Note: the PDK is modified. The flow below ran on IHP SG13G2 with a modified .lib file, in which the cells' delays, pin capacitances and power were randomly rescaled. The results are therefore not those of the original IHP SG13G2. The other PDK files (.lef, .gds, wire RC) are unchanged.

File: config.mk
export PLATFORM = ihp-sg13g2
export DESIGN_NAME = pipe_hazard_ctrl_flat
export DESIGN_NICKNAME = d
export VERILOG_FILES = /design/src/rtl/pipe_hazard_ctrl_pkg.sv /design/src/rtl/pipe_hazard_ctrl_if.sv /design/src/rtl/pipe_hazard_ctrl_fwd_select.sv /design/src/rtl/pipe_hazard_ctrl.sv /design/src/flat_wrapper.sv
export SDC_FILE = /design/constraint.sdc
export NUM_CORES = 1
export LEC_CHECK = 0
export BUFFER_PORTS_ARGS = -buffer_cell sg13g2_buf_2
export CAP_MARGIN = 20
export CORE_MARGIN = 35
export CORE_UTILIZATION = 40
export DETAILED_ROUTE_END_ITERATION = 6
export LIB_FILES = /design/modified/sg13g2_stdcell_typ_1p20V_25C.lib
export PLACE_DENSITY = 0.66
export SKIP_CTS_REPAIR_TIMING = 1
export SLEW_MARGIN = 20
export SYNTH_ARGS = -nofsm -noshare
export SYNTH_HDL_FRONTEND = slang
export SYNTH_SLANG_ARGS = --single-unit
File: constraint.sdc
create_clock -name clk -period 5 [get_ports clk]
set_clock_uncertainty 0.15 [all_clocks]
set_input_delay 0.25 -clock clk [delete_from_list [all_inputs] [get_ports clk]]
set_output_delay 0.25 -clock clk [all_outputs]
set_load 0.02 [all_outputs]
File: src/rtl/pipe_hazard_ctrl_pkg.sv
// rtl/pipe_hazard_ctrl_pkg.sv - shared constants and scoreboard entry type for the hazard controller
package pipe_hazard_ctrl_pkg;

   // Bypass select value meaning "take the register file"; k > 0 selects stage Sk
   localparam int FWD_RF          = 0;
   localparam int DEF_NSTAGE      = 3;
   localparam int DEF_REDIR_STAGE = 2;
   // Extra stages a load needs before its data exists
   localparam int LAT_LOAD        = 1;
   localparam int RA_W            = 5;
   localparam int LAT_W           = 3;

   typedef struct packed {
      logic             valid;
      logic [RA_W-1:0]  rd;
      logic [LAT_W-1:0] cnt;
   } sb_entry_t;

   // Countdown to result availability, held at zero once the result exists
   function automatic logic [LAT_W-1:0] sat_dec(input logic [LAT_W-1:0] v);
      return (v != '0) ? v - LAT_W'(1) : '0;
   endfunction

endpackage

File: src/rtl/pipe_hazard_ctrl_if.sv
// rtl/pipe_hazard_ctrl_if.sv - ID-side, bypass and counter signals between the pipeline and the hazard controller
interface pipe_hazard_ctrl_if
   import pipe_hazard_ctrl_pkg::*;
#(
   parameter int XLEN   = 32,
   parameter int NSTAGE = DEF_NSTAGE,
   parameter int SELW   = $clog2(NSTAGE + 1)
) ();

   logic                   id_valid;
   logic [RA_W-1:0]        id_rs1;
   logic [RA_W-1:0]        id_rs2;
   logic                   id_use_rs1;
   logic                   id_use_rs2;
   logic [RA_W-1:0]        id_rd;
   logic                   id_we;
   logic [LAT_W-1:0]       id_lat;
   logic [XLEN-1:0]        rs1_rf;
   logic [XLEN-1:0]        rs2_rf;
   logic [NSTAGE*XLEN-1:0] stage_data;
   logic                   redirect;
   logic [XLEN-1:0]        rs1_fwd;
   logic [XLEN-1:0]        rs2_fwd;
   logic [SELW-1:0]        fwd_sel_rs1;
   logic [SELW-1:0]        fwd_sel_rs2;
   logic                   stall;
   logic                   flush;
   logic [31:0]            stall_cnt;
   logic [31:0]            flush_cnt;

   modport master (
      output id_valid, id_rs1, id_rs2, id_use_rs1, id_use_rs2, id_rd, id_we, id_lat,
             rs1_rf, rs2_rf, stage_data, redirect,
      input  rs1_fwd, rs2_fwd, fwd_sel_rs1, fwd_sel_rs2, stall, flush, stall_cnt, flush_cnt
   );

   modport slave (
      input  id_valid, id_rs1, id_rs2, id_use_rs1, id_use_rs2, id_rd, id_we, id_lat,
             rs1_rf, rs2_rf, stage_data, redirect,
      output rs1_fwd, rs2_fwd, fwd_sel_rs1, fwd_sel_rs2, stall, flush, stall_cnt, flush_cnt
   );

endinterface

File: src/rtl/pipe_hazard_ctrl_fwd_select.sv
// rtl/pipe_hazard_ctrl_fwd_select.sv - youngest-match bypass select and data mux for one source operand
module pipe_hazard_ctrl_fwd_select
   import pipe_hazard_ctrl_pkg::*;
#(
   parameter int XLEN   = 32,
   parameter int NSTAGE = DEF_NSTAGE,
   parameter int SELW   = $clog2(NSTAGE + 1)
) (
   input  logic [RA_W-1:0]        rs_i,
   input  logic [NSTAGE-1:0]      ent_valid_i,
   input  logic [NSTAGE*RA_W-1:0] ent_rd_i,
   input  logic [NSTAGE-1:0]      ent_ready_i,
   input  logic [XLEN-1:0]        rf_data_i,
   input  logic [NSTAGE*XLEN-1:0] stage_data_i,
   output logic [SELW-1:0]        sel_o,
   output logic                   ready_o,
   output logic [XLEN-1:0]        data_o
);

   // Walk oldest to youngest so the youngest matching stage has the final word
   always_comb begin
      sel_o   = SELW'(FWD_RF);
      ready_o = 1'b1;
      data_o  = rf_data_i;
      for (int k = NSTAGE - 1; k >= 0; k--) begin
         if (ent_valid_i[k] && (ent_rd_i[k*RA_W +: RA_W] == rs_i) && (rs_i != '0)) begin
            if (ent_ready_i[k]) begin
               sel_o   = SELW'(k + 1);
               ready_o = 1'b1;
               data_o  = stage_data_i[k*XLEN +: XLEN];
            end else begin
               sel_o   = SELW'(FWD_RF);
               ready_o = 1'b0;
               data_o  = rf_data_i;
            end
         end
      end
   end

endmodule

File: src/rtl/pipe_hazard_ctrl.sv
// rtl/pipe_hazard_ctrl.sv - in-flight destination scoreboard driving operand bypass, stall, flush and perf counters
module pipe_hazard_ctrl
   import pipe_hazard_ctrl_pkg::*;
#(
   parameter int XLEN        = 32,
   parameter int NSTAGE      = DEF_NSTAGE,
   parameter int REDIR_STAGE = DEF_REDIR_STAGE
) (
   input logic               clk,
   input logic               rst,
   pipe_hazard_ctrl_if.slave bus
);

   localparam int SELW = $clog2(NSTAGE + 1);

   sb_entry_t              ent_q [NSTAGE];
   sb_entry_t              ent_d [NSTAGE];
   logic [NSTAGE-1:0]      ent_valid;
   logic [NSTAGE*RA_W-1:0] ent_rd;
   logic [NSTAGE-1:0]      ent_ready;
   logic                   rs1_ready;
   logic                   rs2_ready;
   logic                   stall;
   logic [31:0]            stall_cnt_q;
   logic [31:0]            stall_cnt_d;
   logic [31:0]            flush_cnt_q;
   logic [31:0]            flush_cnt_d;

   // Flatten the scoreboard into the vectors the operand selectors consume
   always_comb begin
      ent_valid = '0;
      ent_rd    = '0;
      ent_ready = '0;
      for (int k = 0; k < NSTAGE; k++) begin
         ent_valid[k]              = ent_q[k].valid;
         ent_rd[k*RA_W +: RA_W]    = ent_q[k].rd;
         ent_ready[k]              = (ent_q[k].cnt == '0);
      end
   end

   pipe_hazard_ctrl_fwd_select #(.XLEN(XLEN), .NSTAGE(NSTAGE), .SELW(SELW)) u_sel_rs1 (
      .rs_i         (bus.id_rs1),
      .ent_valid_i  (ent_valid),
      .ent_rd_i     (ent_rd),
      .ent_ready_i  (ent_ready),
      .rf_data_i    (bus.rs1_rf),
      .stage_data_i (bus.stage_data),
      .sel_o        (bus.fwd_sel_rs1),
      .ready_o      (rs1_ready),
      .data_o       (bus.rs1_fwd)
   );

   pipe_hazard_ctrl_fwd_select #(.XLEN(XLEN), .NSTAGE(NSTAGE), .SELW(SELW)) u_sel_rs2 (
      .rs_i         (bus.id_rs2),
      .ent_valid_i  (ent_valid),
      .ent_rd_i     (ent_rd),
      .ent_ready_i  (ent_ready),
      .rf_data_i    (bus.rs2_rf),
      .stage_data_i (bus.stage_data),
      .sel_o        (bus.fwd_sel_rs2),
      .ready_o      (rs2_ready),
      .data_o       (bus.rs2_fwd)
   );

   // Redirect wins over stall: the killed ID instruction must not hold the front end
   always_comb begin
      stall = bus.id_valid & ~bus.redirect &
              ((bus.id_use_rs1 & ~rs1_ready) | (bus.id_use_rs2 & ~rs2_ready));
   end

   assign bus.stall     = stall;
   assign bus.flush     = bus.redirect;
   assign bus.stall_cnt = stall_cnt_q;
   assign bus.flush_cnt = flush_cnt_q;

   // Unconditional shift; S1 takes ID unless it is stalled or killed, younger stages die on redirect
   always_comb begin
      ent_d[0].valid = bus.id_valid & bus.id_we & (bus.id_rd != '0) & ~stall & ~bus.redirect;
      ent_d[0].rd    = bus.id_rd;
      ent_d[0].cnt   = bus.id_lat;
      for (int k = 1; k < NSTAGE; k++) begin
         ent_d[k].valid = ent_q[k-1].valid & ~(bus.redirect & (k < REDIR_STAGE));
         ent_d[k].rd    = ent_q[k-1].rd;
         ent_d[k].cnt   = sat_dec(ent_q[k-1].cnt);
      end
   end

   // Event counters wrap naturally at 2^32
   always_comb begin
      stall_cnt_d = stall_cnt_q + 32'(stall);
      flush_cnt_d = flush_cnt_q + 32'(bus.redirect);
   end

   // Scoreboard and counter state
   always_ff @(posedge clk or negedge rst) begin
      if (!rst) begin
         for (int k = 0; k < NSTAGE; k++) begin
            ent_q[k] <= '0;
         end
         stall_cnt_q <= '0;
         flush_cnt_q <= '0;
      end else begin
         for (int k = 0; k < NSTAGE; k++) begin
            ent_q[k] <= ent_d[k];
         end
         stall_cnt_q <= stall_cnt_d;
         flush_cnt_q <= flush_cnt_d;
      end
   end

endmodule

File: src/flat_wrapper.sv
// flat-port wrapper written by rule: the top's interface ports become plain ports
module pipe_hazard_ctrl_flat import pipe_hazard_ctrl_pkg::*;
#(
   parameter int XLEN        = 32,
   parameter int NSTAGE      = DEF_NSTAGE,
   parameter int REDIR_STAGE = DEF_REDIR_STAGE
)
  (clk, rst, bus_id_valid, bus_id_rs1, bus_id_rs2, bus_id_use_rs1, bus_id_use_rs2, bus_id_rd, bus_id_we, bus_id_lat, bus_rs1_rf, bus_rs2_rf, bus_stage_data, bus_redirect, bus_rs1_fwd, bus_rs2_fwd, bus_fwd_sel_rs1, bus_fwd_sel_rs2, bus_stall, bus_flush, bus_stall_cnt, bus_flush_cnt);
  pipe_hazard_ctrl_if #(.XLEN(XLEN), .NSTAGE(NSTAGE)) bus_i ();
  input logic clk;
  input logic rst;
  input wire logic [$bits(bus_i.id_valid)-1:0] bus_id_valid;
  input wire logic [$bits(bus_i.id_rs1)-1:0] bus_id_rs1;
  input wire logic [$bits(bus_i.id_rs2)-1:0] bus_id_rs2;
  input wire logic [$bits(bus_i.id_use_rs1)-1:0] bus_id_use_rs1;
  input wire logic [$bits(bus_i.id_use_rs2)-1:0] bus_id_use_rs2;
  input wire logic [$bits(bus_i.id_rd)-1:0] bus_id_rd;
  input wire logic [$bits(bus_i.id_we)-1:0] bus_id_we;
  input wire logic [$bits(bus_i.id_lat)-1:0] bus_id_lat;
  input wire logic [$bits(bus_i.rs1_rf)-1:0] bus_rs1_rf;
  input wire logic [$bits(bus_i.rs2_rf)-1:0] bus_rs2_rf;
  input wire logic [$bits(bus_i.stage_data)-1:0] bus_stage_data;
  input wire logic [$bits(bus_i.redirect)-1:0] bus_redirect;
  output wire logic [$bits(bus_i.rs1_fwd)-1:0] bus_rs1_fwd;
  output wire logic [$bits(bus_i.rs2_fwd)-1:0] bus_rs2_fwd;
  output wire logic [$bits(bus_i.fwd_sel_rs1)-1:0] bus_fwd_sel_rs1;
  output wire logic [$bits(bus_i.fwd_sel_rs2)-1:0] bus_fwd_sel_rs2;
  output wire logic [$bits(bus_i.stall)-1:0] bus_stall;
  output wire logic [$bits(bus_i.flush)-1:0] bus_flush;
  output wire logic [$bits(bus_i.stall_cnt)-1:0] bus_stall_cnt;
  output wire logic [$bits(bus_i.flush_cnt)-1:0] bus_flush_cnt;
  assign bus_i.id_valid = bus_id_valid;
  assign bus_i.id_rs1 = bus_id_rs1;
  assign bus_i.id_rs2 = bus_id_rs2;
  assign bus_i.id_use_rs1 = bus_id_use_rs1;
  assign bus_i.id_use_rs2 = bus_id_use_rs2;
  assign bus_i.id_rd = bus_id_rd;
  assign bus_i.id_we = bus_id_we;
  assign bus_i.id_lat = bus_id_lat;
  assign bus_i.rs1_rf = bus_rs1_rf;
  assign bus_i.rs2_rf = bus_rs2_rf;
  assign bus_i.stage_data = bus_stage_data;
  assign bus_i.redirect = bus_redirect;
  assign bus_rs1_fwd = bus_i.rs1_fwd;
  assign bus_rs2_fwd = bus_i.rs2_fwd;
  assign bus_fwd_sel_rs1 = bus_i.fwd_sel_rs1;
  assign bus_fwd_sel_rs2 = bus_i.fwd_sel_rs2;
  assign bus_stall = bus_i.stall;
  assign bus_flush = bus_i.flush;
  assign bus_stall_cnt = bus_i.stall_cnt;
  assign bus_flush_cnt = bus_i.flush_cnt;
  pipe_hazard_ctrl #(.XLEN(XLEN), .NSTAGE(NSTAGE), .REDIR_STAGE(REDIR_STAGE)) u_core (.clk(clk), .rst(rst), .bus(bus_i));
endmodule
File: ihp-sg13g2_excerpts/config.mk
# From ihp-sg13g2/config.mk (excerpt)
# The design's config.mk overrides what is set with ?=.
export DONT_USE_CELLS += \
sg13g2_lgcp_1 \
sg13g2_sighold \
sg13g2_slgcp_1 \
sg13g2_dfrbp_2
export CORE_MARGIN ?= 17.5
export PLACE_DENSITY ?= 0.65
export MIN_ROUTING_LAYER    ?= Metal2
export MAX_ROUTING_LAYER    ?= Metal5
File: ihp-sg13g2_excerpts/tech.lef
# From ihp-sg13g2/lef/sg13g2_tech.lef (excerpt)
LAYER Metal1
  TYPE ROUTING ;
  DIRECTION HORIZONTAL ;
  PITCH 0.42 ;
  WIDTH 0.16 ;
END Metal1
LAYER Metal2
  TYPE ROUTING ;
  DIRECTION VERTICAL ;
  PITCH 0.48 ;
  WIDTH 0.20 ;
END Metal2
LAYER Metal3
  TYPE ROUTING ;
  DIRECTION HORIZONTAL ;
  PITCH 0.42 ;
  WIDTH 0.20 ;
END Metal3
LAYER Metal4
  TYPE ROUTING ;
  DIRECTION VERTICAL ;
  PITCH 0.48 ;
  WIDTH 0.20 ;
END Metal4
LAYER Metal5
  TYPE ROUTING ;
  DIRECTION HORIZONTAL ;
  PITCH 0.42 ;
  WIDTH 0.20 ;
END Metal5
# From ihp-sg13g2/lef/sg13g2_stdcell.lef (excerpt)
SITE CoreSite
  CLASS CORE ;
  SIZE 0.48 BY 3.78 ;
END CoreSite
File: ihp-sg13g2_excerpts/setRC.tcl
# From ihp-sg13g2/setRC.tcl (excerpt)
# kohm/um and pF/um, for estimates until the routed wires are extracted.
set_layer_rc -layer Metal2 -resistance 2.53519E-03 -capacitance 1.69121E-04
set_layer_rc -layer Metal3 -resistance 1.54329E-03 -capacitance 1.82832E-04
set_layer_rc -layer Metal4 -resistance 6.31424E-04 -capacitance 1.66454E-04
set_layer_rc -layer Metal5 -resistance 6.84051E-04 -capacitance 8.57431E-05
set_wire_rc -signal -resistance 2.07259E-03 -capacitance 1.73072E-04
set_wire_rc -clock -resistance 2.48603E-03 -capacitance 1.44812E-04
File: ihp-sg13g2_excerpts/modified/cells.lib
/* modified .lib (not the original values) */
/* An excerpt, not the whole library; the values are the modified ones that the flow read. It holds,
   for a selection of cell families, the type with the most instances after synthesis of run 1. It
   also covers part of the worst setup path after layout of run 1. Delay tables are given for some
   arcs of that path, cut to the rows and columns near its slews and loads. Where several tables fit
   an arc's edges, the slowest sets its delay; tables that set no delay on this path are left out.
   The other tables are samples, cut to their first index points. Everything else is left out. */
/* /design/modified/sg13g2_stdcell_typ_1p20V_25C.lib (modified) */
library (sg13g2_stdcell_typ_1p20V_25C) {
  delay_model : table_lookup;
  capacitive_load_unit (1,pf);
  leakage_power_unit : "1pW";
  time_unit : "1ns";
  voltage_unit : "1V";
  input_threshold_pct_fall : 50;
  input_threshold_pct_rise : 50;
  nom_voltage : 1.2;
  output_threshold_pct_fall : 50;
  output_threshold_pct_rise : 50;
  slew_lower_threshold_pct_fall : 20;
  slew_lower_threshold_pct_rise : 20;
  slew_upper_threshold_pct_fall : 80;
  slew_upper_threshold_pct_rise : 80;
  power_lut_template (POWER_7x7ds1) {
    variable_1 : input_transition_time;
    variable_2 : total_output_net_capacitance;
  }
  lu_table_template (TIMING_DELAY_7x7ds1) {
    variable_1 : input_net_transition;
    variable_2 : total_output_net_capacitance;
  }
  power_lut_template (passive_POWER_7x1ds1) {
    variable_1 : input_transition_time;
  }
  cell (sg13g2_a22oi_1) {
    area : 10.8486;
    cell_leakage_power : 187.468;
    pin (Y) {
      direction : "output";
      function : "!((A1*A2)+(B1*B2))";
      timing () {
        related_pin : "A1";
        timing_sense : negative_unate;
        timing_type : combinational;
        cell_rise (TIMING_DELAY_7x7ds1) {
          index_1 ("0.0186, 0.0966, 0.174");
          index_2 ("0.001, 0.0234");
          values ( \
            "0.0605643, 0.207816", \
            "0.0918714, 0.245119", \
            "0.110489, 0.276168" \
          );
        }
      }
    }
    pin (A1) {
      direction : "input";
      capacitance : 0.00307257;
    }
    pin (A2) {
      direction : "input";
      capacitance : 0.00306473;
    }
    pin (B1) {
      direction : "input";
      capacitance : 0.00300749;
    }
    pin (B2) {
      direction : "input";
      capacitance : 0.00298524;
    }
  }
  cell (sg13g2_and2_1) {
    area : 9.072;
    cell_leakage_power : 253.202;
    pin (X) {
      direction : "output";
      function : "(A*B)";
      timing () {
        related_pin : "A";
        timing_sense : positive_unate;
        timing_type : combinational;
        cell_rise (TIMING_DELAY_7x7ds1) {
          index_1 ("0.0186, 0.0966");
          index_2 ("0.001, 0.0234");
          values ( \
            "0.0497231, 0.101311", \
            "0.0738654, 0.126184" \
          );
        }
      }
    }
    pin (A) {
      direction : "input";
      capacitance : 0.00312735;
    }
    pin (B) {
      direction : "input";
      capacitance : 0.00311943;
    }
  }
  cell (sg13g2_buf_1) {
    area : 7.2576;
    cell_leakage_power : 156.65;
    pin (X) {
      direction : "output";
      function : "A";
      timing () {
        related_pin : "A";
        timing_sense : positive_unate;
        timing_type : combinational;
        cell_fall (TIMING_DELAY_7x7ds1) {
          index_1 ("0.3294, 0.6408, 1.263");
          index_2 ("0.0234, 0.039");
          values ( \
            "0.186805, 0.22037", \
            "0.227781, 0.261379", \
            "0.281191, 0.31601" \
          );
        }
      }
    }
    pin (A) {
      direction : "input";
      capacitance : 0.00210495;
    }
  }
  cell (sg13g2_dfrbpq_1) {
    area : 48.9888;
    cell_leakage_power : 1031.24;
    pin (Q) {
      direction : "output";
      function : "IQ";
      timing () {
        related_pin : "CLK";
        timing_sense : non_unate;
        timing_type : rising_edge;
        cell_fall (TIMING_DELAY_7x7ds1) {
          index_1 ("0.0186, 0.0966, 0.174");
          index_2 ("0.001, 0.0234");
          values ( \
            "0.178971, 0.242577", \
            "0.222597, 0.286349", \
            "0.251925, 0.315644" \
          );
        }
      }
    }
    pin (CLK) {
      direction : "input";
      capacitance : 0.00276968;
      internal_power () {
        rise_power (passive_POWER_7x1ds1) {
          index_1 ("0.0186, 0.0966");
          values ( \
            "0.00927931, 0.00895482" \
          );
        }
      }
    }
    pin (D) {
      direction : "input";
      capacitance : 0.00141962;
    }
    pin (RESET_B) {
      direction : "input";
      capacitance : 0.00508666;
    }
    ff (IQ,IQN) {
      clear : "RESET_B'";
      clocked_on : "CLK";
      next_state : "D";
    }
  }
  cell (sg13g2_inv_1) {
    area : 5.4432;
    cell_leakage_power : 122.226;
    pin (Y) {
      direction : "output";
      function : "!(A)";
      timing () {
        related_pin : "A";
        timing_sense : negative_unate;
        timing_type : combinational;
        cell_rise (TIMING_DELAY_7x7ds1) {
          index_1 ("0.0186, 0.0966, 0.174");
          index_2 ("0.001, 0.0234");
          values ( \
            "0.0220042, 0.0908397", \
            "0.0426217, 0.136296", \
            "0.0529215, 0.172302" \
          );
        }
      }
    }
    pin (A) {
      direction : "input";
      capacitance : 0.00384238;
    }
  }
  cell (sg13g2_mux2_1) {
    area : 18.144;
    cell_leakage_power : 416.313;
    pin (X) {
      direction : "output";
      function : "(!S*A0)+(S*A1)";
      timing () {
        related_pin : "A1";
        timing_sense : positive_unate;
        timing_type : combinational;
        cell_rise (TIMING_DELAY_7x7ds1) {
          index_1 ("0.0966, 0.174, 0.3294");
          index_2 ("0.039, 0.0648");
          values ( \
            "0.178158, 0.234763", \
            "0.19769, 0.254396", \
            "0.226722, 0.283489" \
          );
        }
      }
    }
    pin (A0) {
      direction : "input";
      capacitance : 0.0030308;
    }
    pin (A1) {
      direction : "input";
      capacitance : 0.00314422;
    }
    pin (S) {
      direction : "input";
      capacitance : 0.00550484;
    }
  }
  cell (sg13g2_nand3_1) {
    area : 9.072;
    cell_leakage_power : 183.088;
    pin (Y) {
      direction : "output";
      function : "!(A*B*C)";
    }
    pin (A) {
      direction : "input";
      capacitance : 0.0037725;
    }
    pin (B) {
      direction : "input";
      capacitance : 0.00394243;
    }
    pin (C) {
      direction : "input";
      capacitance : 0.00390271;
    }
  }
  cell (sg13g2_nand4_1) {
    area : 10.8864;
    pin (Y) {
      direction : "output";
      function : "!(A*B*C*D)";
      timing () {
        related_pin : "D";
        timing_sense : negative_unate;
        timing_type : combinational;
        cell_fall (TIMING_DELAY_7x7ds1) {
          index_1 ("0.0966, 0.174, 0.3294");
          index_2 ("0.0234, 0.039");
          values ( \
            "0.298685, 0.425282", \
            "0.322839, 0.449991", \
            "0.364635, 0.494984" \
          );
        }
      }
    }
    pin (A) {
      direction : "input";
      capacitance : 0.00376105;
    }
    pin (B) {
      direction : "input";
      capacitance : 0.00394355;
    }
    pin (C) {
      direction : "input";
      capacitance : 0.00396808;
    }
    pin (D) {
      direction : "input";
      capacitance : 0.00392914;
    }
  }
  cell (sg13g2_nor2_1) {
    area : 7.2576;
    cell_leakage_power : 224.723;
    pin (Y) {
      direction : "output";
      function : "!(A+B)";
      timing () {
        related_pin : "A";
        timing_sense : negative_unate;
        timing_type : combinational;
        cell_rise (TIMING_DELAY_7x7ds1) {
          index_1 ("0.0186, 0.0966, 0.174");
          index_2 ("0.001, 0.0234");
          values ( \
            "0.0293635, 0.121042", \
            "0.0459274, 0.142828", \
            "0.0549276, 0.161837" \
          );
        }
      }
      internal_power () {
        related_pin : "B";
        rise_power (POWER_7x7ds1) {
          index_1 ("0.0186, 0.0966");
          index_2 ("0.001, 0.0234");
          values ( \
            "0.0019538, 0.00231924", \
            "0.00188083, 0.00209769" \
          );
        }
      }
    }
    pin (A) {
      direction : "input";
      capacitance : 0.00389207;
    }
    pin (B) {
      direction : "input";
      capacitance : 0.0037364;
    }
  }
  cell (sg13g2_o21ai_1) {
    area : 9.072;
    cell_leakage_power : 157.034;
    pin (Y) {
      direction : "output";
      function : "!((A1+A2)*B1)";
      timing () {
        related_pin : "A2";
        timing_sense : negative_unate;
        timing_type : combinational;
        cell_rise (TIMING_DELAY_7x7ds1) {
          index_1 ("0.0966, 0.174");
          index_2 ("0.001, 0.0234");
          values ( \
            "0.0729548, 0.209153", \
            "0.0900899, 0.23804" \
          );
        }
      }
    }
    pin (A1) {
      direction : "input";
      capacitance : 0.00451788;
    }
    pin (A2) {
      direction : "input";
      capacitance : 0.0044764;
    }
    pin (B1) {
      direction : "input";
      capacitance : 0.0043009;
    }
  }
  cell (sg13g2_or3_1) {
    area : 12.7008;
    cell_leakage_power : 274.327;
    pin (X) {
      direction : "output";
      function : "(A+B+C)";
      timing () {
        related_pin : "A";
        timing_sense : positive_unate;
        timing_type : combinational;
        cell_rise (TIMING_DELAY_7x7ds1) {
          index_1 ("0.0186, 0.0966");
          index_2 ("0.001, 0.0234, 0.039");
          values ( \
            "0.0794044, 0.162602, 0.216366", \
            "0.129694, 0.213377, 0.267091" \
          );
        }
      }
    }
    pin (A) {
      direction : "input";
      capacitance : 0.00249046;
    }
    pin (B) {
      direction : "input";
      capacitance : 0.00242652;
    }
    pin (C) {
      direction : "input";
      capacitance : 0.00230696;
    }
  }
  cell (sg13g2_xor2_1) {
    area : 14.5152;
    cell_leakage_power : 450.953;
    pin (X) {
      direction : "output";
      function : "(A^B)";
      timing () {
        related_pin : "A";
        timing_sense : positive_unate;
        timing_type : combinational;
        when : "!B";
        cell_fall (TIMING_DELAY_7x7ds1) {
          index_1 ("0.0186, 0.0966");
          index_2 ("0.001, 0.0234, 0.039");
          values ( \
            "0.109571, 0.186487, 0.230755", \
            "0.145728, 0.223911, 0.268399" \
          );
        }
      }
      internal_power () {
        related_pin : "B";
        rise_power (POWER_7x7ds1) {
          index_1 ("0.0186, 0.0966, 0.174");
          index_2 ("0.001, 0.0234");
          values ( \
            "0.00690204, 0.00649535", \
            "0.00622517, 0.00617125", \
            "0.00607399, 0.00609456" \
          );
        }
      }
    }
    pin (A) {
      direction : "input";
      capacitance : 0.00654961;
    }
    pin (B) {
      direction : "input";
      capacitance : 0.0058546;
    }
  }
}
(results with the modified .lib)
### The excerpt's cells in the synthesized netlist of run 1

Instances and area:

| cell type | number | total area (um^2) |
|---|---|---|
| nor2_1 | 246 | 1785.4 |
| dfrbpq_1 | 91 | 4458.0 |
| o21ai_1 | 67 | 607.8 |
| buf_1 | 60 | 435.5 |
| xor2_1 | 51 | 740.3 |
| and2_1 | 45 | 408.2 |
| a22oi_1 | 34 | 368.9 |
| nand3_1 | 20 | 181.4 |
| nand4_1 | 18 | 196.0 |
| inv_1 | 9 | 49.0 |
| mux2_1 | 2 | 36.3 |
| or3_1 | 1 | 12.7 |
| types not in the excerpt (16) | 208 | 2291.6 |
| total | 852 | 11571.0 |

### Worst setup path after layout of run 1, arc by arc

Loads are pin plus wire capacitance. Wire resistance can move a delay away from a plain table lookup.

| start of the path | value |
|---|---|
| path kind | register to output |
| clock arrival at the launching flip-flop | 0.2704 ns |

Arcs:

| cell type | arc | edge in and out | input wire delay (ns) | input slew (ns) | fanout | load capacitance (pF) | arc delay (ns) |
|---|---|---|---|---|---|---|---|
| dfrbpq_1 | CLK to Q | rise to fall | 0.0000 | 0.0264 | 3 | 0.0184 | 0.2327 |
| xor2_1 | A to X | fall to fall | 0.0003 | 0.0746 | 1 | 0.0046 | 0.1479 |
| nor4_1 | B to Y | fall to rise | 0.0000 | 0.0671 | 1 | 0.0062 | 0.1324 |
| nand4_1 | D to Y | rise to fall | 0.0001 | 0.1149 | 7 | 0.0336 | 0.3870 |
| buf_1 | A to X | fall to fall | 0.0005 | 0.3981 | 8 | 0.0387 | 0.2285 |
| o21ai_1 | A2 to Y | fall to rise | 0.0003 | 0.1226 | 2 | 0.0077 | 0.1204 |
| mux2_1 | A1 to X | rise to rise | 0.0000 | 0.1072 | 6 | 0.0441 | 0.1917 |
| buf_1 | A to X | rise to rise | 0.0005 | 0.1479 | 8 | 0.0450 | 0.2145 |
| buf_1 | A to X | rise to rise | 0.0010 | 0.1810 | 6 | 0.0278 | 0.1768 |
| buf_1 | A to X | rise to rise | 0.0005 | 0.1150 | 8 | 0.0447 | 0.2049 |
| nor2_1 | B to Y | rise to fall | 0.0008 | 0.1796 | 1 | 0.0051 | 0.0514 |
| nor2_1 | A to Y | fall to rise | 0.0000 | 0.0353 | 1 | 0.0041 | 0.0459 |
| buf_2 | A to X | rise to rise | 0.0000 | 0.0395 | 1 | 0.0254 | 0.0992 |

| at the end point | value |
|---|---|
| arrival | 2.5081 ns |
| required time | 4.6000 ns |
| slack | 2.0919 ns |

(results with the modified .lib)
==> metrics.md, run 1 <==
| Metric | Value |
|---|---|
| Violated checks | `max-fanout violations` |
| Number of vias per cell | `5.73` |
| Fin crit share | `58.2%` |
| Clk pwr share | `38.9%` |
| Final Hold Fails | `0` |
| Hold path start | `bus_id_valid` |
| Drt first pass iters | `4` |
| Synth unique cells | `28` |
| GRT Util Overall | `8.68%` |
| CTS Sinks | `91` |
| Data required, critical path | `4.60 ns` |
| Clock latency on the worst-skew pair | `0.27 ns` |
| Setup crit start | `u_core.ent_d[3]` |
| Placed Cells incl. Taps | `1172` |
| Worst-Margin Slew | `0.549 ns` |
| Share of cells above drive strength 1 | `28.6%` |
| Hold path depth | `3` |
| DR vias | `6895` |
| Cell taking the most area after synthesis | `dfrbpq_1` |
| Wirelength, routed | `39.4 mm` |
| Total Neg Setup Slack | `0 ns` |
| Cell area after layout | `15300 um^2` |
| Cell Area, Placed | `14400 um^2` |
| Switching share of power | `19.9%` |
| Setup Viol. Count Final | `0` |
| Minimum clock period | `2.91 ns` |
| Outcome | `finished, violations left` |
| Critical path cell sequence | `xor2_1, nor4_1, nand4_1, buf_1, o21ai_1, mux2_1, buf_1, buf_1, buf_1, nor2_1, nor2_1, buf_2` |
| CP Launch Type | `flop` |
| Global routing's busiest layer | `Metal2` |
| Main synth FF type | `dfrbpq_1` |
| Die span in x | `240 um` |
| # DRC | `0` |
| Top cells by count, synth | `246 x nor2_1, 91 x dfrbpq_1, 67 x o21ai_1` |
| Sequential element share of the synthesized area | `38.5%` |
| Worst R2R Path Depth | `11` |
| Comb pwr share | `13.2%` |
| Clock Path Buffers | `2` |
| CTS tree | `done` |
| Cell Area, Synth | `11600 um^2` |
| Inserted Diodes | `0` |
| CP peak stage delay | `0.39 ns` |
| Full die area | `57600 um^2` |
| CP top delay family | `buffers and inverters` |
| Detailed placer's ending HPWL | `34.5 mm` |
| Peak VDD IR | `4.98 mV` |
| Max-fanout violation count | `1` |
| Largest net degree at the start of global routing | `17` |
| Final core occ | `54.3%` |
| Grt Metal3 use | `16.1%` |
| Power per cell area | `121 nW/um^2` |
| Crit path buf inv count | `5` |
| Top Ports | `319` |
| FMAX | `344 MHz` |
| Most common cell in the netlist | `nor2_1` |
| Critical-path top delay cell | `nand4_1` |
| P_leak | `1550 nW` |
| Metal2 Use GR | `18.7%` |
| Final instance count without filler cells | `1204` |
| Clock root buffer | `buf_8` |
| Max-Cap Viols | `0` |
| Synth Register Bits | `91` |
| GPL Wtd Cong | `0.611` |
| Worst hold path class | `input pin to flop` |
| Antenna violations before repair | `0` |
| DRT iter0 DRCs | `286` |
| Worst slew margin | `78.1%` |
| Wire per inst | `32.8 um` |
| IO Port Bufs | `318` |
| Antenna Violating Nets Remaining | `0` |
| Vias in the first global route | `7218` |
| Synth top area cells | `dfrbpq_1 39%, nor2_1 15%, xor2_1 6.4%` |
| Crit path DAT | `2.51 ns` |
| Max-slew violations | `0` |
| Synth Instances | `852` |
| P&R area growth vs syn | `32.6%` |
| Nets | `1386` |
| Chip height | `240 um` |
| Most frequent cell on the critical path | `buf_1` |
| Seq pwr share | `47.9%` |
| Crit-path max FO | `8` |
| H-tree Lvls | `4` |
| RSZ-0062 raised after global routing | `false` |
| Share of the synthesized area in the top cell type | `38.5%` |
| First-pass GRT wire length | `55.8 mm` |
| Starting Density | `40.9%` |
| Hold EP | `u_core.ent_q[26]` |
| Critical Path End Type | `output port` |
| P_sw | `368 uW` |
| TritonCTS buffer count | `17` |
| Type of the worst setup path | `flop to output port` |
| Int Pwr | `1.48 mW` |
| Grt Metal4 use | `0%` |
| RR Endpoint | `u_core.bus.stall_cnt[10]` |
| Worst r2r src | `u_core.ent_d[3]` |
| CORE AREA | `28300 um^2` |
| Clock transition at path regs | `0.03 ns` |
| Num rows | `44` |
| Syn nets | `1037` |
| Yosys warnings | `1` |
| R2r setup slk | `2.49 ns` |
| Avg Cell Area, Syn | `13.6 um^2` |
| N_taps | `0` |
| Overflow left after global routing | `0` |
## placed cells by master, fill, tap and decap left out
cell           count
nand2b_1           6
buf_8              1
xnor2_1           43
nor4_2             1
nand3b_1           6
nor3_1            42
nor2_1           246
a22oi_1           34
o21ai_1           67
dfrbpq_1          91
inv_1              9
and4_1             7
nand3_1           20
nor4_1            18
buf_16            16
nand2_1           20
nand4_1           18
and4_2             1
and3_1             4
buf_1             77
xor2_1            51
mux2_1             2
or3_1              1
buf_2            323
nor2_2             2
a21o_1             6
and2_1            45
dlygate4sd3_1     10
nor2b_1           37
## flip-flops by register name, indices dropped and copies added, names as in the netlist
register / flops
u_core.bus.flush_cnt: 32
u_core.bus.stall_cnt: 32
u_core.ent_q: 16
u_core.ent_d: 11
## final cells by class
type | instances | area [um^2]
inverter | 9 | 49.0
timing repair buffer | 405 | 3610
sequential | 91 | 4460
clock buffer | 22 | 795
multi-input combinational | 677 | 6440
fill | 1653 | 12900
## worst max path at each step
stage	end	slack, ns	cells after the start
2_1_floorplan	u_core.bus.flush_cnt[31]	3.05	9
3_3_place_gp	bus_rs2_fwd[5]	2.36	13
3_5_place_dp	bus_rs2_fwd[8]	2.28	13
4_1_cts	bus_rs2_fwd[8]	2.07	12
5_1_grt	bus_rs2_fwd[8]	1.83	12
6_report	bus_rs2_fwd[8]	2.09	12
## power by group through the flow
| stage | Clock, mW | Sequential [mW] | Combinational [mW] |
|---|---|---|---|
| 3_5_place_dp | 0 | 0.894 | 0.239 |
| 4_1_cts | 0.734 | 0.887 | 0.240 |
| 6_report | 0.720 | 0.886 | 0.244 |
| 3_3_place_gp | 0 | 0.893 | 0.238 |
| 2_1_floorplan | 0 | 0.903 | 0.101 |
| 5_1_grt | 0.759 | 0.891 | 0.263 |
## worst register-to-register path, stage delays in order (launching register included)
cell and delay (ns):
dfrbpq_1 0.23, xor2_1 0.15, nor4_1 0.13, nand4_1 0.39, buf_1 0.23, and2_1 0.10
a21o_1 0.15, a22oi_1 0.21, buf_1 0.21, buf_1 0.18, nand3b_1 0.12, xnor2_1 0.11
## cell families (layout without fill, tap and decap cells)
logic type / count (synthesis) / in the layout / share of synthesized area, %
AND/OR/NAND/NOR: 474 / 474 / 34.4
AO/OA/AOI/OAI: 107 / 107 / 9.10
XOR/XNOR: 94 / 94 / 11.8
flip-flops: 91 / 91 / 38.5
buffers and inverters: 84 / 436 / 5.83
multiplexers: 2 / 2 / 0.314
## metal layers
metal	vias to the layer above	wire [um]	part of all wire [%]
Metal1	3588	-	-
Metal2	3214	18800	48
Metal3	93	20100	51
Metal4	0	509	1.3
Metal5	-	0	0
## metrics by stage
step                      hold slack (ns)  worst slack [ns]  power (mW)
after floorplan                    0.0909              3.05        1.00
after global placement              0.117              2.36        1.13
after detailed placement            0.114              2.28        1.13
after CTS                         -0.0844              2.07        1.86
after global routing               0.0606              1.83        1.91
final                              0.0808              2.09        1.85
Note: power is estimated with default switching activity, not from simulation.
==> run 2: changes to the inputs <==
Settings changed: PLACE_DENSITY 0.66 to 0.69.
Clock period 5 ns to 2.59 ns, I/O delays scaled along.
(results with the modified .lib)
==> run 2 against run 1 <==
Effect of this change: the flow still finishes with violations (max-fanout violations); count of clock-buffer cells in the layout unchanged; largest cell class unchanged; non-clock buffer count increased by 12; critical path type unchanged; sequential power is 93% higher; routed wire length is 0.34% lower; sequential share of layout area decreased by 0.22 points; register-to-register slack got worse by 2.1 ns.
==> metrics.md, run 2 (synthesis results as in run 1) <==
| Metric | Value |
|---|---|
| Outcome | `finished, violations left` |
| Violated checks | `max-fanout violations` |
| First-pass GRT wire length | `54.8 mm` |
| FF+latch area | `4460 um^2` |
| P_leak | `1520 nW` |
| FILL cells | `1686` |
| Detailed placer's ending HPWL | `34.1 mm` |
| # DRC | `0` |
| Commonest non-fill, non-tap cell in the layout | `buf_2` |
| RR Endpoint | `u_core.bus.flush_cnt[22]` |
| Power per cell area | `232 nW/um^2` |
| CTS tree | `done` |
| Worst hold path class | `input pin to flop` |
| Comb pwr share | `13.2%` |
| Inserted Diodes | `0` |
| Final Hold Fails | `0` |
| Wire per inst | `32.3 um` |
| Hold path depth | `4` |
| Full die area | `57600 um^2` |
| Clock root buffer | `buf_8` |
| Seq pwr share | `47.8%` |
| Clk pwr share | `39.0%` |
| CTS Sinks | `91` |
| Max-slew violations | `0` |
| Crit-path max FO | `8` |
| RSZ-0062 raised after global routing | `false` |
| Overflow left after global routing | `0` |
| Worst R2R Path Depth | `8` |
| Max-Cap Viols | `0` |
| P&R area growth vs syn | `33.6%` |
| IO Port Bufs | `318` |
| Clock latency on the worst-skew pair | `0.27 ns` |
| R2r setup slk | `0.38 ns` |
| Metal3 wire len | `19.6 mm` |
| Chip height | `240 um` |
| Antenna violations before repair | `0` |
| Int Pwr | `2.86 mW` |
| Worst-Margin Slew | `0.430 ns` |
| Largest net degree at the start of global routing | `17` |
| Type of the worst setup path | `flop to output port` |
| FMAX | `417 MHz` |
| CORE AREA | `28300 um^2` |
| DR vias | `6952` |
| Worst r2r src | `u_core.bus.flush_cnt[0]` |
| Top routing layer used | `Metal5` |
| Drt first pass iters | `4` |
| Number of vias per cell | `5.72` |
| Clock transition at path regs | `0.03 ns` |
| Vias in the first global route | `7105` |
| Nets | `1398` |
| DRT iter0 DRCs | `338` |
| Num rows | `44` |
| Minimum clock period | `2.40 ns` |
| N_taps | `0` |
| Total Neg Setup Slack | `0 ns` |
| Crit path DAT | `2.12 ns` |
| Top Ports | `319` |
| Share of cells above drive strength 1 | `28.8%` |
| H-tree Lvls | `4` |
| Cell Area, Placed | `14500 um^2` |
| Wirelength, routed | `39.3 mm` |
| Most frequent cells in the layout | `329 x buf_2, 246 x nor2_1, 91 x dfrbpq_1` |
| Cell area after layout | `15500 um^2` |
| Worst slew margin | `82.8%` |
| Routed Metal4 length | `654 um` |
| GRT Util Overall | `8.53%` |
| Max-fanout violation count | `1` |
| Clock Path Buffers | `2` |
| Fin crit share | `92.6%` |
| Data required, critical path | `2.31 ns` |
| Hold path start | `bus_id_valid` |
| P_sw | `722 uW` |
| Switching share of power | `20.2%` |
| Antenna Violating Nets Remaining | `0` |
| Starting Density | `40.9%` |
| Critical Path End Type | `output port` |
| Hold EP | `u_core.bus.stall_cnt[1]` |
| Wire length on Metal2 | `19.0 mm` |
| Die span in x | `240 um` |
| TritonCTS buffer count | `17` |
| Setup Viol. Count Final | `0` |
| Area of the multi-input gates | `6440 um^2` |
| CP Launch Type | `flop` |
| Power Total | `3.58 mW` |
| GPL Wtd Cong | `0.621` |
| Peak VDD IR | `2.91 mV` |
run 2: cell types whose count changed in the layout (fill, tap and decap cells not counted):
cell           change
buf_2              +6
buf_1              +4
dlygate4sd3_1      +2
run 2: critical path, stage by stage, from the launching register on:
cell	delay, ns
dfrbpq_1	0.24
xor2_1	0.16
nor4_1	0.19
nand3_1	0.21
buf_1	0.20
mux2_1	0.26
buf_1	0.17
buf_1	0.20
nor2_1	0.05
nor2_1	0.05
buf_2	0.11
run 2: final cells by class:
class	instances	area share, %
multi-input cells	677	41.6
flip-flops and latches	91	28.8
repair buffers	417	24.1
clock buffers	22	5.14
inverters	9	0.317
run 2: worst max-delay path by stage:
stage	startpoint	to	slack, ns	depth (start not counted)
6_report	u_core.ent_d[12]	bus_rs2_fwd[11]	0.19	10
5_1_grt	u_core.ent_d[3]	bus_rs2_fwd[31]	0.01	13
4_1_cts	u_core.ent_q[4]	bus_rs2_fwd[31]	0.12	13
3_5_place_dp	u_core.bus.flush_cnt[0]	u_core.bus.flush_cnt[22]	0.37	8
3_3_place_gp	u_core.bus.flush_cnt[0]	u_core.bus.flush_cnt[22]	0.42	8
2_1_floorplan	u_core.bus.flush_cnt[0]	u_core.bus.flush_cnt[31]	0.64	9
run 2: layer usage:
metal / global-route usage, % / vias to the layer above
Metal5: 0 / -
Metal3: 15.6 / 134
Metal4: 0.0666 / 2
Metal2: 18.7 / 3209
Metal1: - / 3607
run 2: power by group through the flow:
| stage | logic, mW | clock network [mW] | registers [mW] |
|---|---|---|---|
| 2_1_floorplan | 0.194 | 0 | 1.74 |
| 4_1_cts | 0.462 | 1.42 | 1.71 |
| 6_report | 0.474 | 1.40 | 1.71 |
| 5_1_grt | 0.510 | 1.47 | 1.72 |
| 3_5_place_dp | 0.461 | 0 | 1.72 |
| 3_3_place_gp | 0.455 | 0 | 1.72 |
run 2: stage by stage:
stage / cells / hold WS, ns / setup WS (ns) / util [%]
global placement: 1182 / 0.0766 / 0.420 / 51.2
global route: 1216 / 0.0123 / 0.0141 / 54.7
finish: 1216 / 0.0281 / 0.193 / 54.7
CTS: 1204 / -0.211 / 0.118 / 54.0
detailed placement: 1182 / 0.0767 / 0.375 / 51.2
floorplan: 852 / 0.0169 / 0.639 / -
==> run 3: changes to the inputs <==
Settings changed: PLACE_DENSITY 0.69 to 0.66, SYNTH_HIERARCHICAL from default to 1.
Clock period 2.59 ns to 2.1 ns, I/O delays scaled along.
(results with the modified .lib)
==> run 3 against run 2 <==
Effect of this change: the flow still finishes with violations (max-fanout violations); routed wire length increased by 22%; die area increased by 15%; critical path depth decreased by 2; power increased by 31%; sequential power increased by 23%; combinational power increased by 82%; clock power increased by 24%; first-iteration DRC count increased by 92%; hold slack got worse by 0.0057 ns; count of clock-buffer cells in the layout unchanged; final cell count increased by 13%; sequential share of layout area decreased by 5.1 points; critical path type unchanged; critical endpoint is now bus_rs1_fwd[15].
==> metrics.md, run 3 <==
| Metric | Value |
|---|---|
| Outcome | `finished, violations left` |
| Violated checks | `max-fanout violations` |
| Cell Area, Placed | `17200 um^2` |
| Sequential element share of the synthesized area | `31.8%` |
| First-pass GRT wire length | `66.2 mm` |
| Worst r2r src | `u_core/ent_d[16]` |
| Crit-path max FO | `7` |
| Final Hold Fails | `0` |
| Avg Cell Area, Syn | `14.9 um^2` |
| FMAX | `492 MHz` |
| Minimum clock period | `2.03 ns` |
| Clock Path Buffers | `2` |
| Clock root buffer | `buf_8` |
| Most common cell in the netlist | `dfrbpq_1` |
| Overflow left after global routing | `0` |
| Die span in x | `257 um` |
| R2r setup slk | `0.11 ns` |
| Power per cell area | `250 nW/um^2` |
| Worst R2R Path Depth | `11` |
| Data required, critical path | `1.85 ns` |
| Wirelength, routed | `47.9 mm` |
| H-tree Lvls | `4` |
| Clock latency on the worst-skew pair | `0.27 ns` |
| P&R area growth vs syn | `34.0%` |
| Starting Density | `41.3%` |
| Yosys warnings | `6` |
| Detailed placer's ending HPWL | `40.3 mm` |
| Worst-Margin Slew | `0.397 ns` |
| Main synth FF type | `dfrbpq_1` |
| Hold path start | `bus_id_use_rs2` |
| Commonest non-fill, non-tap cell in the layout | `buf_2` |
| Drt first pass iters | `4` |
| Synth unique cells | `29` |
| Worst slew margin | `84.2%` |
| Hold path depth | `5` |
| Wire per inst | `34.9 um` |
| Final instance count without filler cells | `1371` |
| Power Total | `4.70 mW` |
| N_taps | `0` |
| Nets | `1553` |
| RSZ-0062 raised after global routing | `true` |
| Most frequent cells in the layout | `366 x buf_2, 105 x buf_1, 90 x dfrbpq_1` |
| IO Port Bufs | `318` |
| Worst setup margin | `0.0658 ns` |
| CTS tree | `done` |
| Synth top area cells | `dfrbpq_1 32%, mux2_1 8.3%, xor2_1 6.9%` |
| Switching share of power | `22.3%` |
| Syn nets | `1123` |
| DRT iter0 DRCs | `648` |
| Top Ports | `319` |
| Type of the worst setup path | `flop to output port` |
| Number of vias per cell | `6.37` |
| Num rows | `48` |
| Vias in the first global route | `8588` |
| TritonCTS buffer count | `17` |
| Pre-CTS setup slack | `0.0525 ns` |
| # DRC | `0` |
| Placed Cells incl. Taps | `1315` |
| Largest net degree at the start of global routing | `17` |
| Cell taking the most area after synthesis | `dfrbpq_1` |
| Critical Path End Type | `output port` |
| P_sw | `1.05 mW` |
| Crit path DAT | `1.78 ns` |
| Antenna violations before repair | `0` |
| Share of the synthesized area in the top cell type | `31.8%` |
| Max-Cap Viols | `0` |
| Comb pwr share | `18.4%` |
| CP Launch Type | `flop` |
| Int Pwr | `3.65 mW` |
| Cell Area, Synth | `14000 um^2` |
| Cell area after layout | `18800 um^2` |
| DR vias | `8729` |
| Full die area | `66100 um^2` |
| RR Endpoint | `u_core/bus.stall_cnt[15]` |
| Synth Instances | `938` |
| Hold_ws | `0.0224 ns` |
| Peak VDD IR | `4.00 mV` |
| Clk pwr share | `36.8%` |
| Chip height | `257 um` |
| Antenna Violating Nets Remaining | `0` |
| Hold EP | `u_core/ent_q[26]` |
| CORE AREA | `33900 um^2` |
| Worst hold path class | `input pin to flop` |
| Synth Register Bits | `91` |
| Seq pwr share | `44.8%` |
| P_leak | `1790 nW` |
| Clock transition at path regs | `0.03 ns` |
| Inserted Diodes | `0` |
| Setup Viol. Count Final | `0` |
| Share of cells above drive strength 1 | `31.7%` |
| GPL Wtd Cong | `0.627` |
| CTS Sinks | `91` |
| GRT Util Overall | `8.96%` |
| Max-slew violations | `0` |
| Max-fanout violation count | `1` |
| Top cells by count, synth | `91 x dfrbpq_1, 73 x nor2_1, 70 x o21ai_1` |
| Fin crit share | `96.9%` |
==> run 3: cell count changes in the layout (fill, tap and decap cells not counted), sizes merged, moves of 25 or more <==
| cell | change |
|---|---|
| nor3 | -29 |
| mux2 | +62 |
| nand2b | +62 |
| nor2 | -175 |
| nor2b | -34 |
| nor4 | +25 |
| buf | +89 |
| a221oi | +66 |
| and2 | -32 |
| and3 | +61 |
==> run 3: cell type report <==
class | instances | area (um^2)
Fill cell | 1955 | 15100
Multi-Input combinational cell | 729 | 8660
Inverter | 23 | 125
Sequential cell | 91 | 4460
Timing Repair Buffer | 506 | 4730
Clock buffer | 22 | 795
==> run 3: critical path: stages, from the launching register on <==
cell and delay (ns):
dfrbpq_1 0.23, xor2_1 0.17, nor4_2 0.16, nand4_1 0.19
buf_2 0.14, and2_2 0.11, buf_2 0.11, a221oi_1 0.23
buf_2 0.16
==> run 3: metal layers <==
layer   vias to the layer above  global-route usage (%)  wire, um
Metal1                     4397                       -         -
Metal2                     4077                    20.4     23100
Metal3                      249                    15.9     23500
Metal4                        6                       0      1280
Metal5                        -                       0        40
==> run 3: logic make-up after synthesis <==
group	Yosys count	synth area share [%]
buffers and inverters	118	7.14
multiplexers	64	8.29
AO/OA/AOI/OAI	206	16.7
AND/OR/NAND/NOR	367	26.5
flip-flops	91	31.8
XOR/XNOR	92	9.54
==> run 3: power groups by stage <==
| stage | clock [mW] | sequential (mW) | combinational, mW |
|---|---|---|---|
| after floorplan | 0 | 2.14 | 0.401 |
| after global placement | 0 | 2.12 | 0.821 |
| after detailed placement | 0 | 2.12 | 0.830 |
| after CTS | 1.76 | 2.10 | 0.830 |
| after global routing | 1.82 | 2.12 | 0.930 |
| final | 1.73 | 2.11 | 0.865 |
==> run 3: worst max-delay path by stage <==
stage	start	to	slack, ns	cells after the start
floorplan	u_core/ent_d[16]	u_core/bus.stall_cnt[18]	0.06	13
global placement	u_core/ent_d[4]	u_core/bus.stall_cnt[13]	0.11	11
detailed placement	u_core/ent_d[5]	u_core/bus.stall_cnt[31]	0.05	11
CTS	u_core/ent_d[16]	bus_rs1_fwd[4]	-0.18	10
global route	u_core/ent_d[16]	bus_rs1_fwd[15]	-0.05	8
finish	u_core/ent_d[16]	bus_rs1_fwd[15]	0.07	8
==> run 3: through the flow <==
stage	TNS [ns]	utilization, %
after global routing	-0.982	55.4
after floorplan	0	-
after CTS	-5.44	53.2
final	0	55.4
after detailed placement	0	50.8
after global placement	0	50.8
